$ cat config.mk
export PLATFORM = asap7
export DESIGN_NAME = alu_mdu
export DESIGN_NICKNAME = d
export VERILOG_FILES = /design/src/rtl/alu_mdu.sv
export SDC_FILE = /design/constraint.sdc
export NUM_CORES = 1
export LEC_CHECK = 0
export CORE_MARGIN = 1
export CORE_UTILIZATION = 62
export CORNER = BC
export CTS_BUF_LIST = BUFx4_ASAP7_75t_R BUFx8_ASAP7_75t_R
export DETAILED_ROUTE_END_ITERATION = 8
export DONT_BUFFER_PORTS = 1
export PLACE_DENSITY = 0.8
export REMOVE_ABC_BUFFERS = 1
export SYNTH_ARGS = -nofsm -noshare
export SYNTH_HDL_FRONTEND = slang
export SYNTH_SLANG_ARGS = --single-unit
$ cat constraint.sdc
# times in ps, capacitances in fF
create_clock -name clk -period 880 [get_ports clk]
set_input_delay 44 -clock clk [delete_from_list [all_inputs] [get_ports clk]]
set_output_delay 44 -clock clk [all_outputs]
set_load 0.5 [all_outputs]
$ cat src/rtl/alu_mdu.sv
// Single-cycle ALU with a multi-cycle multiply/divide unit writing HI/LO.
// The multiply is shift-add and the divide is restoring, one bit per cycle on operand magnitudes.
module alu_mdu #(
  parameter int unsigned WIDTH = 32
) (
  input  logic             clk,
  input  logic             rst,
  input  logic [WIDTH-1:0] op_1,
  input  logic [WIDTH-1:0] op_2,
  input  logic [3:0]       alu_ctrl,
  input  logic             start,
  output logic [WIDTH-1:0] alu_result,
  output logic             zero_alu,
  output logic             busy,
  output logic             done,
  output logic [WIDTH-1:0] hi,
  output logic [WIDTH-1:0] lo
);

  localparam int unsigned CNT_W = $clog2(WIDTH + 1);
  localparam int unsigned PW    = 2 * WIDTH;

  localparam logic [1:0] S_IDLE = 2'd0;
  localparam logic [1:0] S_RUN  = 2'd1;
  localparam logic [1:0] S_DONE = 2'd2;

  localparam logic [3:0] OP_AND   = 4'b0000;
  localparam logic [3:0] OP_OR    = 4'b0001;
  localparam logic [3:0] OP_ADD   = 4'b0010;
  localparam logic [3:0] OP_SUB   = 4'b0110;
  localparam logic [3:0] OP_SLT   = 4'b0111;
  localparam logic [3:0] OP_MULT  = 4'b1000;
  localparam logic [3:0] OP_DIV   = 4'b1010;
  localparam logic [3:0] OP_NOR   = 4'b1100;
  localparam logic [3:0] OP_MFHI  = 4'b1101;
  localparam logic [3:0] OP_MFLO  = 4'b1110;

  logic [1:0]       state_q, state_d;
  logic [CNT_W-1:0] cnt_q, cnt_d;
  logic [WIDTH:0]   acc_q, acc_d;
  logic [WIDTH-1:0] mq_q, mq_d;
  logic [WIDTH-1:0] b_q, b_d;
  logic             is_div_q, is_div_d;
  logic             neg_lo_q, neg_lo_d;
  logic             neg_hi_q, neg_hi_d;
  logic             div0_q, div0_d;
  logic [WIDTH-1:0] hi_q, hi_d;
  logic [WIDTH-1:0] lo_q, lo_d;
  logic             busy_q, busy_d;
  logic             done_q, done_d;

  logic             is_seq, is_signed, s1, s2;
  logic [WIDTH-1:0] mag1, mag2;
  logic [WIDTH:0]   mul_sum, div_shift, div_diff;
  logic [WIDTH:0]   acc_step;
  logic [WIDTH-1:0] mq_step;
  logic [PW-1:0]    prod, prod_s;
  logic [WIDTH-1:0] quo_s, rem_s;

  assign hi   = hi_q;
  assign lo   = lo_q;
  assign busy = busy_q;
  assign done = done_q;

  // Combinational ALU; MFHI/MFLO expose the registers even mid-operation
  always_comb begin
    alu_result = '0;
    case (alu_ctrl)
      OP_AND:  alu_result = op_1 & op_2;
      OP_OR:   alu_result = op_1 | op_2;
      OP_ADD:  alu_result = op_1 + op_2;
      OP_SUB:  alu_result = op_1 - op_2;
      OP_SLT:  alu_result = WIDTH'($signed(op_1) < $signed(op_2));
      OP_NOR:  alu_result = ~(op_1 | op_2);
      OP_MFHI: alu_result = hi_q;
      OP_MFLO: alu_result = lo_q;
      default: alu_result = '0;
    endcase
  end

  assign zero_alu = ~|alu_result;

  // Operand capture: signed ops work on magnitudes, signs are reapplied at the end
  always_comb begin
    is_seq    = (alu_ctrl[3:2] == 2'b10);
    is_signed = (alu_ctrl == OP_MULT) || (alu_ctrl == OP_DIV);
    s1        = is_signed & op_1[WIDTH-1];
    s2        = is_signed & op_2[WIDTH-1];
    mag1      = s1 ? -op_1 : op_1;
    mag2      = s2 ? -op_2 : op_2;
  end

  // One multiply or divide iteration; the remainder never exceeds WIDTH bits so acc_q[WIDTH] stays 0
  always_comb begin
    mul_sum   = {1'b0, acc_q[WIDTH-1:0]} + (mq_q[0] ? {1'b0, b_q} : '0);
    div_shift = {acc_q[WIDTH-1:0], mq_q[WIDTH-1]};
    div_diff  = div_shift - {1'b0, b_q};
    if (is_div_q) begin
      if (!div_diff[WIDTH]) begin
        acc_step = div_diff;
        mq_step  = {mq_q[WIDTH-2:0], 1'b1};
      end else begin
        acc_step = div_shift;
        mq_step  = {mq_q[WIDTH-2:0], 1'b0};
      end
    end else begin
      acc_step = {1'b0, mul_sum[WIDTH:1]};
      mq_step  = {mul_sum[0], mq_q[WIDTH-1:1]};
    end
    prod   = {acc_step[WIDTH-1:0], mq_step};
    prod_s = neg_lo_q ? -prod : prod;
    quo_s  = div0_q ? '1 : (neg_lo_q ? -mq_step : mq_step);
    rem_s  = neg_hi_q ? -acc_step[WIDTH-1:0] : acc_step[WIDTH-1:0];
  end

  always_comb begin
    state_d  = state_q;
    cnt_d    = cnt_q;
    acc_d    = acc_q;
    mq_d     = mq_q;
    b_d      = b_q;
    is_div_d = is_div_q;
    neg_lo_d = neg_lo_q;
    neg_hi_d = neg_hi_q;
    div0_d   = div0_q;
    hi_d     = hi_q;
    lo_d     = lo_q;
    busy_d   = 1'b0;
    done_d   = 1'b0;
    case (state_q)
      S_IDLE, S_DONE: begin
        state_d = S_IDLE;
        if (start && is_seq) begin
          state_d  = S_RUN;
          busy_d   = 1'b1;
          cnt_d    = CNT_W'(WIDTH);
          acc_d    = '0;
          mq_d     = mag1;
          b_d      = mag2;
          is_div_d = alu_ctrl[1];
          neg_lo_d = s1 ^ s2;
          neg_hi_d = s1;
          div0_d   = (op_2 == '0);
        end
      end
      S_RUN: begin
        busy_d = 1'b1;
        acc_d  = acc_step;
        mq_d   = mq_step;
        cnt_d  = cnt_q - CNT_W'(1);
        if (cnt_q == CNT_W'(1)) begin
          state_d = S_DONE;
          busy_d  = 1'b0;
          done_d  = 1'b1;
          if (is_div_q) begin
            hi_d = rem_s;
            lo_d = quo_s;
          end else begin
            hi_d = prod_s[PW-1:WIDTH];
            lo_d = prod_s[WIDTH-1:0];
          end
        end
      end
      default: state_d = S_IDLE;
    endcase
  end

  always_ff @(posedge clk or posedge rst) begin
    if (rst) begin
      state_q  <= S_IDLE;
      cnt_q    <= '0;
      acc_q    <= '0;
      mq_q     <= '0;
      b_q      <= '0;
      is_div_q <= 1'b0;
      neg_lo_q <= 1'b0;
      neg_hi_q <= 1'b0;
      div0_q   <= 1'b0;
      hi_q     <= '0;
      lo_q     <= '0;
      busy_q   <= 1'b0;
      done_q   <= 1'b0;
    end else begin
      state_q  <= state_d;
      cnt_q    <= cnt_d;
      acc_q    <= acc_d;
      mq_q     <= mq_d;
      b_q      <= b_d;
      is_div_q <= is_div_d;
      neg_lo_q <= neg_lo_d;
      neg_hi_q <= neg_hi_d;
      div0_q   <= div0_d;
      hi_q     <= hi_d;
      lo_q     <= lo_d;
      busy_q   <= busy_d;
      done_q   <= done_d;
    end
  end

endmodule

==> summary.md, run 1 <==
| Metric | Value |
|---|---|
| Setup total negative slack | 0 ps |
| H-tree levels | 4 |
| RSZ-0062 raised after global routing | no |
| Post-DP HPWL | 7.89 mm |
| Mean Syn Cell Area | 0.118 µm² |
| Io pins | 170 |
| Register area share after synthesis | 0.181 |
| Die H | 26.2 µm |
| Post-CTS resize count | 0 |
| Maximum VDD drop | 4.17 mV |
| # rows | 89 |
| Via density per instance | 9.81 |
| Hold path endpoint | b_q[1]$_DFFE_PP0P_ |
| Crit path top cell by count | OA21x2 |
| Synthesized area | 364 µm² |
| DR pass1 iterations | 5 |
| Crit path time final | 716 ps |
| First-pass GRT wire length | 15.4 mm |
| Worst min-delay path class | input pin to flip-flop |
| I/O Buffers | 0 |
| # hold bufs at CTS | 7 |
| Reg2Reg Launch Point | acc_q[12]$_DFFE_PP0P_ |
| Worst-path clk slew | 16 ps |
| Fill cells | 3,130 |
| # setup viols final | 0 |
| Most common cell after layout, fill and taps aside | AO21x1 |
| CP Launch Type | input pin |
| Clock root buffer | BUFx8 |
| Pre-CTS WS | 172 ps |
| Via count | 31,738 |
| Worst Hold Depth | 3 |
| 1st-iter DRT viols | 1,063 |
| Max frequency | 1400 MHz |
| Period utilisation layout | 0.814 |
| Remaining global-route overflow | 0 |
| Worst R2R Setup Slack | 235 ps |
| CTS sink count | 174 |
| Outcome | finished clean |
| TritonCTS buffer count | 17 |
| Post-synth top flop | DFFASRHQNx1 |
| Postcts setup bufs | 0 |
| Final hold vios | 0 |
| Critical Path Sink Type | output pin |
| Flop and latch count out of synthesis | 174 |
| Ant. Diodes | 0 |
| Gate Count Post-Synth | 3,085 |
| Commonest non-fill, non-tap cells in the layout | AO21x1, INVx1, AND2x2, XNOR2x2, OA21x2 |
| Wire per inst | 3.25 µm |
| Fin. max-slew vios | 0 |
| Die area | 689 µm² |
| Rel. slew slack | 0.190 |
| Synth cell types | 42 |
| CTS tree | built |
| Asr flop ratio synth | 1.00 |
| Final worst slack | 164 ps |
| All-Layer GR Usage | 0.175 |
| Ys Warns | 1 |
| Antenna-violating nets left | 0 |
| Lkg Pwr | 225 nW |
| Crit path max fanout | 8 |
| WL final | 10.5 mm |
| Crit-path max cell delay | 33 ps |
| Worst endpoint required time | 836 ps |
| Clock Skew | 5.04 ps |
| Worst flop-to-flop path endpoint | hi[31]$_DFFE_PP0P_ |
| Drc violations | 0 |
| Core Area | 581 µm² |
| Crit path kind | input pin to output pin |
| Worst Hold Launch | op_2[1] |
| Initial Util | 0.627 |
| Worst skew pair latency | 53 ps |
| Slowest-stage cell, CP | AND5x1 |
| Largest net degree at the start of global routing | 98 |
| Max_cap viols | 0 |
| GP Congestion | 0.657 |
| Reg2reg path depth | 14 |
| PwrDens | 12,500 nW/µm² |
| Die X-Extent | 26.2 µm |
| Multi-input logic area | 268 µm² |
| Vias in the first global route | 27,026 |
| Synth-to-Final Area Change | 0.416% |
| Share of layout cells above drive strength 1 | 0.350 |
| Nets | 3,121 |
| FF+latch area | 66.0 µm² |
| Worst path arrival time | 672 ps |
| Slew @ Worst Pin | 259 ps |
| Max Buffers Root-to-Sink | 2 |
-- layout make-up --
type	instances	share of cell area
timing repair buffer	23	0.00550
tap	178	0.0142
sequential	174	0.180
multi-input combinational	2390	0.733
inverter	265	0.0318
clock inverter	13	0.00518
clock buffer	19	0.00909
tie	174	0.0208
-- worst max-delay path, delay by kind of cell --
family,cells,cell delay [ps]
buf+inv,2,21
fa+ha+maj,3,65
compound gates,10,232
simple gates,12,302
-- power breakdown --
part	switching [mW]	leakage [nW]	internal, mW	total (mW)
Sequential	0.318	20.5	0.528	0.846
Combinational	1.76	201	1.72	3.48
Clock	0.128	3.87	0.108	0.237
Total	2.21	225	2.35	4.56
-- how the worst max path moves through the flow --
stage | startpoint | endpoint | slack (ps)
floorplan | is_div_q$_DFFE_PP0P_ | hi[31]$_DFFE_PP0P_ | 120
global placement | op_1[1] | zero_alu | 173
detailed placement | op_1[1] | zero_alu | 172
CTS | op_1[1] | zero_alu | 171
global route | op_1[1] | zero_alu | 157
finish | op_1[1] | zero_alu | 164
-- state kept, by name (all words and copies together) (netlist names) --
signal and count:
neg_hi_q 1, div0_q 1, hi 32, mq_q 32
cnt_q 6, busy 1, acc_q 32, state_q 2
lo 32, neg_lo_q 1, is_div_q 1, done 1
b_q 32
-- Yosys cell counts, drive strengths merged, types with 60 or more instances --
master	number	area share
AND4	60	0.017
AND3	166	0.040
NOR2	90	0.022
NAND2	158	0.038
OA211	74	0.024
MAJ	72	0.026
AND2	257	0.062
XNOR2	196	0.086
OR2	83	0.020
AO21	281	0.067
DFFASRHQN	174	0.18
OAI21	88	0.028
OR3	132	0.032
AO32	63	0.020
BUF	255	0.051
XOR2	66	0.029
INV	265	0.032
OA21	186	0.052
-- logic make-up (layout without fill, tap and decap cells) --
logic type                 after synthesis  in the layout  share of synthesized area
AOI/OAI and AO/OA                     1010           1010                      0.330
DFF                                    174            174                      0.181
other                                    1            174                   0.000120
buffers and inverters                  520            320                     0.0830
xor gates and xnor gates               262            262                      0.115
and+or+nand+nor                       1041           1041                      0.262
adders and majority gates               77             77                     0.0287
-- stage by stage --
| stage | std cells | hold slack, ps | util | cell area, µm² | total power [mW] |
|---|---|---|---|---|---|
| floorplan | 3003 | 36.6 | - | 353 | 3.86 |
| global placement | 3196 | 37.6 | 0.619 | 360 | 4.21 |
| detailed placement | 3196 | 37.9 | 0.619 | 360 | 4.25 |
| CTS | 3235 | 0.734 | 0.629 | 366 | 4.49 |
| global route | 3236 | 2.41 | 0.629 | 366 | 4.66 |
| finish | 3236 | 3.09 | 0.629 | 366 | 4.56 |
-- layer usage --
| layer | wire [µm] | part of all wire | vias to the layer above | track usage |
|---|---|---|---|---|
| M6 | 0 | 0 | 0 | 0 |
| M7 | 0 | 0 | - | 0 |
| M1 | - | - | 10762 | - |
| M3 | 5240 | 0.50 | 3603 | 0.365 |
| M5 | 427 | 0.041 | 2 | 0.0466 |
| M4 | 1810 | 0.17 | 417 | 0.0504 |
| M2 | 3050 | 0.29 | 16954 | 0.388 |
No activity file was read; power rests on OpenSTA's default activity.
==> inputs of run 2 (changes only) <==
==> constraint.sdc (replaced) <==
# times in ps, capacitances in fF
create_clock -name clk -period 660 [get_ports clk]
set_input_delay 33 -clock clk [delete_from_list [all_inputs] [get_ports clk]]
set_output_delay 33 -clock clk [all_outputs]
set_load 0.5 [all_outputs]
==> run 2 against run 1 <==
- combinational power increased by 35%
- core utilization increased by 0.72 points
- hold slack lost 1.1 ps
- via count shrank 0.55%
- die area stayed put
- largest cell class unchanged
==> summary.md, run 2 (synthesized netlist as in run 1, its figures left out) <==
| Metric | Value |
|---|---|
| Crit path top cell by count | OA21x2 |
| Most common cell after layout, fill and taps aside | AO21x1 |
| Nets | 3,174 |
| CTS tree | built |
| Clock power share | 0.050 |
| Final hold slack | 1.99 ps |
| Worst min-delay path class | input pin to flip-flop |
| Final hold vios | 0 |
| Initial Util | 0.627 |
| DR pass1 iterations | 5 |
| PwrDens | 16,400 nW/µm² |
| Crit-path max cell delay | 33 ps |
| Wire per inst | 3.17 µm |
| All-Layer GR Usage | 0.174 |
| Post-DP HPWL | 7.89 mm |
| CP Launch Type | input pin |
| Clock root buffer | BUFx8 |
| Switching share of power | 0.480 |
| Finished Core Util | 0.637 |
| Synth-to-Final Area Change | 1.57% |
| Worst skew pair latency | 54 ps |
| Outcome | finished clean |
| Lkg Pwr | 229 nW |
| Fin. max-slew vios | 0 |
| Drc violations | 0 |
| Max frequency | 1530 MHz |
| Clock Skew | 6.60 ps |
| Crit path buf inv count | 2 |
| Via count | 31,564 |
| Die X-Extent | 26.2 µm |
| Critical Path Sink Type | output pin |
| Sequential power share | 0.178 |
| First-pass GRT wire length | 15.3 mm |
| Core Area | 581 µm² |
| Crit path kind | input pin to output pin |
| Worst-path clk slew | 14 ps |
| Crit path max fanout | 8 |
| Commonest non-fill, non-tap cells in the layout | AO21x1, INVx1, AND2x2, XNOR2x2, OA21x2 |
| Antenna-violating nets left | 0 |
| Slew @ Worst Pin | 270 ps |
| GP Congestion | 0.644 |
| FF+latch area | 66.0 µm² |
| Largest delay share family, worst path | simple AND/OR/NAND/NOR gates |
| Die area | 689 µm² |
| Pre-CTS WS | 2.96 ps |
| # rows | 89 |
| Ant. Diodes | 0 |
| TritonCTS buffer count | 17 |
| Share of layout cells above drive strength 1 | 0.362 |
| Gate power share | 0.772 |
| Psw | 2.92 mW |
| Via density per instance | 9.60 |
| Max Buffers Root-to-Sink | 2 |
| Slowest-stage cell, CP | AND5x1 |
| Worst endpoint required time | 627 ps |
| Maximum VDD drop | 5.37 mV |
| Largest net degree at the start of global routing | 129 |
| Die H | 26.2 µm |
| I/O Buffers | 0 |
| Worst path arrival time | 622 ps |
| Rel. slew slack | 0.157 |
| # setup viols final | 0 |
| Max_cap viols | 0 |
| WL final | 10.4 mm |
| H-tree levels | 4 |
| Design Power | 6.08 mW |
| Vias in the first global route | 26,939 |
| 1st-iter DRT viols | 771 |
| Remaining global-route overflow | 0 |
| Crit path time final | 655 ps |
| Multi-input logic area | 268 µm² |
| Io pins | 170 |
| Internal power | 3.16 mW |
| CTS sink count | 174 |
| Fill cells | 3,052 |
| Period utilisation layout | 0.993 |
| Final worst slack | 4.69 ps |
==> run 2: cell types whose count changed in the layout (fill, tap and decap cells not counted), sizes merged <==
cell  delta
BUF     +52
INV      +1
==> run 2: final timing paths <==
kind	start	to	slack [ps]	cells after the start
max in group asynchronous	rst	acc_q[29]$_DFFE_PP0P_	515	4
worst max-delay path	op_1[1]	zero_alu	5	27
worst max register to register	b_q[0]$_DFFE_PP0P_	hi[24]$_DFFE_PP0P_	61	17
min in group asynchronous	rst	mq_q[8]$_DFFE_PP0P_	10	3
worst min register to register	lo[29]$_DFFE_PP0P_	lo[29]$_DFFE_PP0P_	40	1
worst min-delay path	op_1[4]	mq_q[4]$_DFFE_PP0P_	2	2
==> run 2: final cells by class <==
type | instances | share of cell area
clock buffers | 18 | 0.00851
clock inverters | 14 | 0.00520
inverters | 265 | 0.0314
multi-input cells | 2390 | 0.725
flip-flops and latches | 174 | 0.178
well taps | 178 | 0.0140
tie cells | 174 | 0.0206
repair buffers | 76 | 0.0172
==> run 2: through the flow <==
| stage | instances | area [µm²] | setup TNS, ps |
|---|---|---|---|
| final | 3289 | 370 | 0 |
| after global routing | 3289 | 370 | -1.08 |
| after CTS | 3286 | 370 | 0 |
| after detailed placement | 3223 | 362 | 0 |
| after global placement | 3223 | 362 | 0 |
| after floorplan | 3003 | 353 | -3365 |
==> run 2: layer usage <==
layer,track usage,vias up,wire length (µm)
M1,-,10867,-
M2,0.382,16820,3060
M3,0.363,3488,5190
M4,0.0521,381,1750
M5,0.0465,8,427
M6,0,0,9
M7,0,-,0
==> run 2: power groups by stage <==
stage | registers (mW) | logic [mW] | clock network [mW]
finish | 1.08 | 4.69 | 0.306
global route | 1.09 | 4.81 | 0.316
CTS | 1.07 | 4.62 | 0.304
detailed placement | 1.08 | 4.59 | 0
global placement | 1.07 | 4.55 | 0
floorplan | 1.10 | 4.04 | 0
==> run 2: repair_timing <==
action                                  in CTS  in global routing
setup buffers                                0                  2
resized for setup                            0                  1
endpoints found under the setup margin       0                  1
endpoints found under the hold margin       66                  1
hold buffers                                31                  1
==> run 2: worst register-to-register path: cells and delay by family, from the launching register on <==
| kind | cells | stage delay (ps) |
|---|---|---|
| compound gates | 7 | 231 |
| flops | 1 | 58 |
| xor+xnor | 1 | 26 |
| simple gates | 4 | 135 |
| buf+inv | 2 | 65 |
| fa+ha+maj | 3 | 69 |
==> inputs of run 3 (changes only) <==
--- a/config.mk
+++ b/config.mk
@@ -5,6 +5,7 @@
 export SDC_FILE = /design/constraint.sdc
 export NUM_CORES = 1
 export LEC_CHECK = 0
+export CORE_ASPECT_RATIO = 1.25
 export CORE_MARGIN = 1
 export CORE_UTILIZATION = 62
 export CORNER = BC
==> constraint.sdc (replaced) <==
# times in ps, capacitances in fF
create_clock -name clk -period 660 [get_ports clk]
set_input_delay 33 -clock clk [delete_from_list [all_inputs] [get_ports clk]]
set_output_delay 33 -clock clk [all_outputs]
set_load 10 [all_outputs]
==> run 3 against run 2 <==
- the flow now finishes with violations (setup timing)
- core utilization hardly changed
- critical endpoint unchanged
- global-route usage increased by 0.14 points
- via count fell by 0.24%
- design area increased by 0.59%
- clock-buffer cell count grew 1
- combinational power grew 7.0%
- largest cell class unchanged
==> summary.md, run 3 (synthesized netlist as in run 1, its figures left out) <==
| Metric | Value |
|---|---|
| Outcome | finished with violations |
| Failing checks | setup timing |
| Share of layout cells above drive strength 1 | 0.365 |
| Lkg Pwr | 230 nW |
| Most common cell after layout, fill and taps aside | AO21x1 |
| Worst R2R Setup Slack | 67 ps |
| I/O Buffers | 0 |
| Max frequency | 1500 MHz |
| All-Layer GR Usage | 0.175 |
| Placed inst area | 364 µm² |
| Worst endpoint required time | 627 ps |
| Die H | 29.1 µm |
| Ant. Diodes | 0 |
| Die X-Extent | 23.7 µm |
| Vias in the first global route | 27,426 |
| Initial Util | 0.623 |
| Final hold vios | 0 |
| Die area | 689 µm² |
| CTS sink count | 174 |
| Reg2reg path depth | 17 |
| Grt M4 use | 0.0442 |
| Maximum VDD drop | 5.18 mV |
| CTS tree | built |
| Clock Skew | 7.39 ps |
| PwrDens | 17,200 nW/µm² |
| # rows | 100 |
| Rel. slew slack | 0.271 |
| Fin. max-slew vios | 0 |
| Crit path top cell by count | OA21x2 |
| Finished Core Util | 0.637 |
| Final hold slack | 0.675 ps |
| Crit-path max cell delay | 32 ps |
| Worst min-delay path class | input pin to flip-flop |
| Clock root buffer | BUFx8 |
| First-pass GRT wire length | 15.4 mm |
| Final worst slack | -5.13 ps |
| M2 Track Usage GR | 0.364 |
| Via density per instance | 9.47 |
| Wire per inst | 3.15 µm |
| Max Buffers Root-to-Sink | 2 |
| Slowest-stage cell, CP | AND5x1 |
| GP Congestion | 0.671 |
| Worst path arrival time | 632 ps |
| Crit path max fanout | 9 |
| Antenna-violating nets left | 0 |
| Reg2Reg Launch Point | b_q[0]$_DFFE_PP0P_ |
| Post-DP HPWL | 8.02 mm |
| Drc violations | 0 |
| DR pass1 iterations | 5 |
| Crit path time final | 665 ps |
| Largest net degree at the start of global routing | 67 |
| WL final | 10.5 mm |
| Max_cap viols | 0 |
| TritonCTS buffer count | 17 |
| Remaining global-route overflow | 0 |
| Period utilisation layout | 1.01 |
| Core Area | 585 µm² |
| RSZ-0062 raised after global routing | yes |
| CP endpoint | zero_alu |
| Nets | 3,187 |
| M2 Routed Length | 2.93 mm |
| Io pins | 170 |
| Worst-path clk slew | 16 ps |
| Slew @ Worst Pin | 233 ps |
| Synth-to-Final Area Change | 2.18% |
| Critical Path Sink Type | output pin |
| Crit path kind | input pin to output pin |
| Worst skew pair latency | 55 ps |
| # setup viols final | 1 |
| Global Route M3 Usage | 0.381 |
| Pre-CTS WS | -20.2 ps |
| CP startpoint | op_1[0] |
| Commonest non-fill, non-tap cells in the layout | AO21x1, INVx1, AND2x2, XNOR2x2, OA21x2 |
| Via count | 31,489 |
| Busiest grt layer | M3 |
| 1st-iter DRT viols | 892 |
| Routed wl M3 | 5.44 mm |
| Worst flop-to-flop path endpoint | hi[29]$_DFFE_PP0P_ |
| H-tree levels | 4 |
| M4 wire length | 1.56 mm |
| Post-route cell area | 372 µm² |
| CP Launch Type | input pin |
[run 3: metrics by stage]
step	TNS (ps)	power [mW]	instances
floorplan	-3365	5.46	3003
global placement	-16.9	5.94	3259
detailed placement	-20.2	5.98	3259
CTS	-0.463	6.31	3322
global route	-10.1	6.53	3324
finish	-5.13	6.39	3324
[run 3: worst min-delay path by stage]
stage                  startpoint             endpoint  slack (ps)  depth (start not counted)
2_1_floorplan  div0_q$_DFFE_PP0P_   div0_q$_DFFE_PP0P_          37                          1
3_3_place_gp   div0_q$_DFFE_PP0P_   div0_q$_DFFE_PP0P_          38                          1
3_5_place_dp   lo[16]$_DFFE_PP0P_   lo[16]$_DFFE_PP0P_          38                          1
4_1_cts                   op_2[0]   b_q[1]$_DFFE_PP0P_         0.2                          3
5_1_grt                   op_2[0]   b_q[1]$_DFFE_PP0P_         0.2                          3
6_report                 op_2[13]  b_q[13]$_DFFE_PP0P_         0.7                          2
[run 3: power by group]
part	internal (mW)	switching, mW
Sequential	0.704	0.364
Combinational	2.32	2.70
Clock	0.141	0.165
[run 3: timing repair]
action                                 CTS  global route
setup buffers                            4             2
hold buffers                            27             0
pin swaps                               24             8
endpoints found under the hold margin   59             0
setup endpoints to repair                1             1
resized for setup                       10             0
[run 3: area by class of cell]
| type | instances | area [µm²] |
|---|---|---|
| clock buffer | 19 | 3.25 |
| clock inverter | 13 | 2.08 |
| fill | 3075 | 212 |
| inverter | 265 | 11.8 |
| multi-input combinational | 2390 | 268 |
| sequential | 174 | 66.0 |
| tap | 200 | 5.83 |
| tie | 174 | 7.61 |
| timing repair buffer | 89 | 7.51 |
[run 3: critical path: cells and delay by family]
family | cells | cell delay (ps)
and+or+nand+nor | 12 | 296
AOI/OAI and AO/OA | 10 | 196
adders and majority gates | 3 | 67
buffers and inverters | 3 | 30
[run 3: metal layers]
| metal | share of wire | vias to the layer above |
|---|---|---|
| M6 | 0.00067 | 0 |
| M3 | 0.52 | 3166 |
| M1 | - | 10893 |
| M7 | 0 | - |
| M2 | 0.28 | 17008 |
| M5 | 0.053 | 4 |
| M4 | 0.15 | 418 |
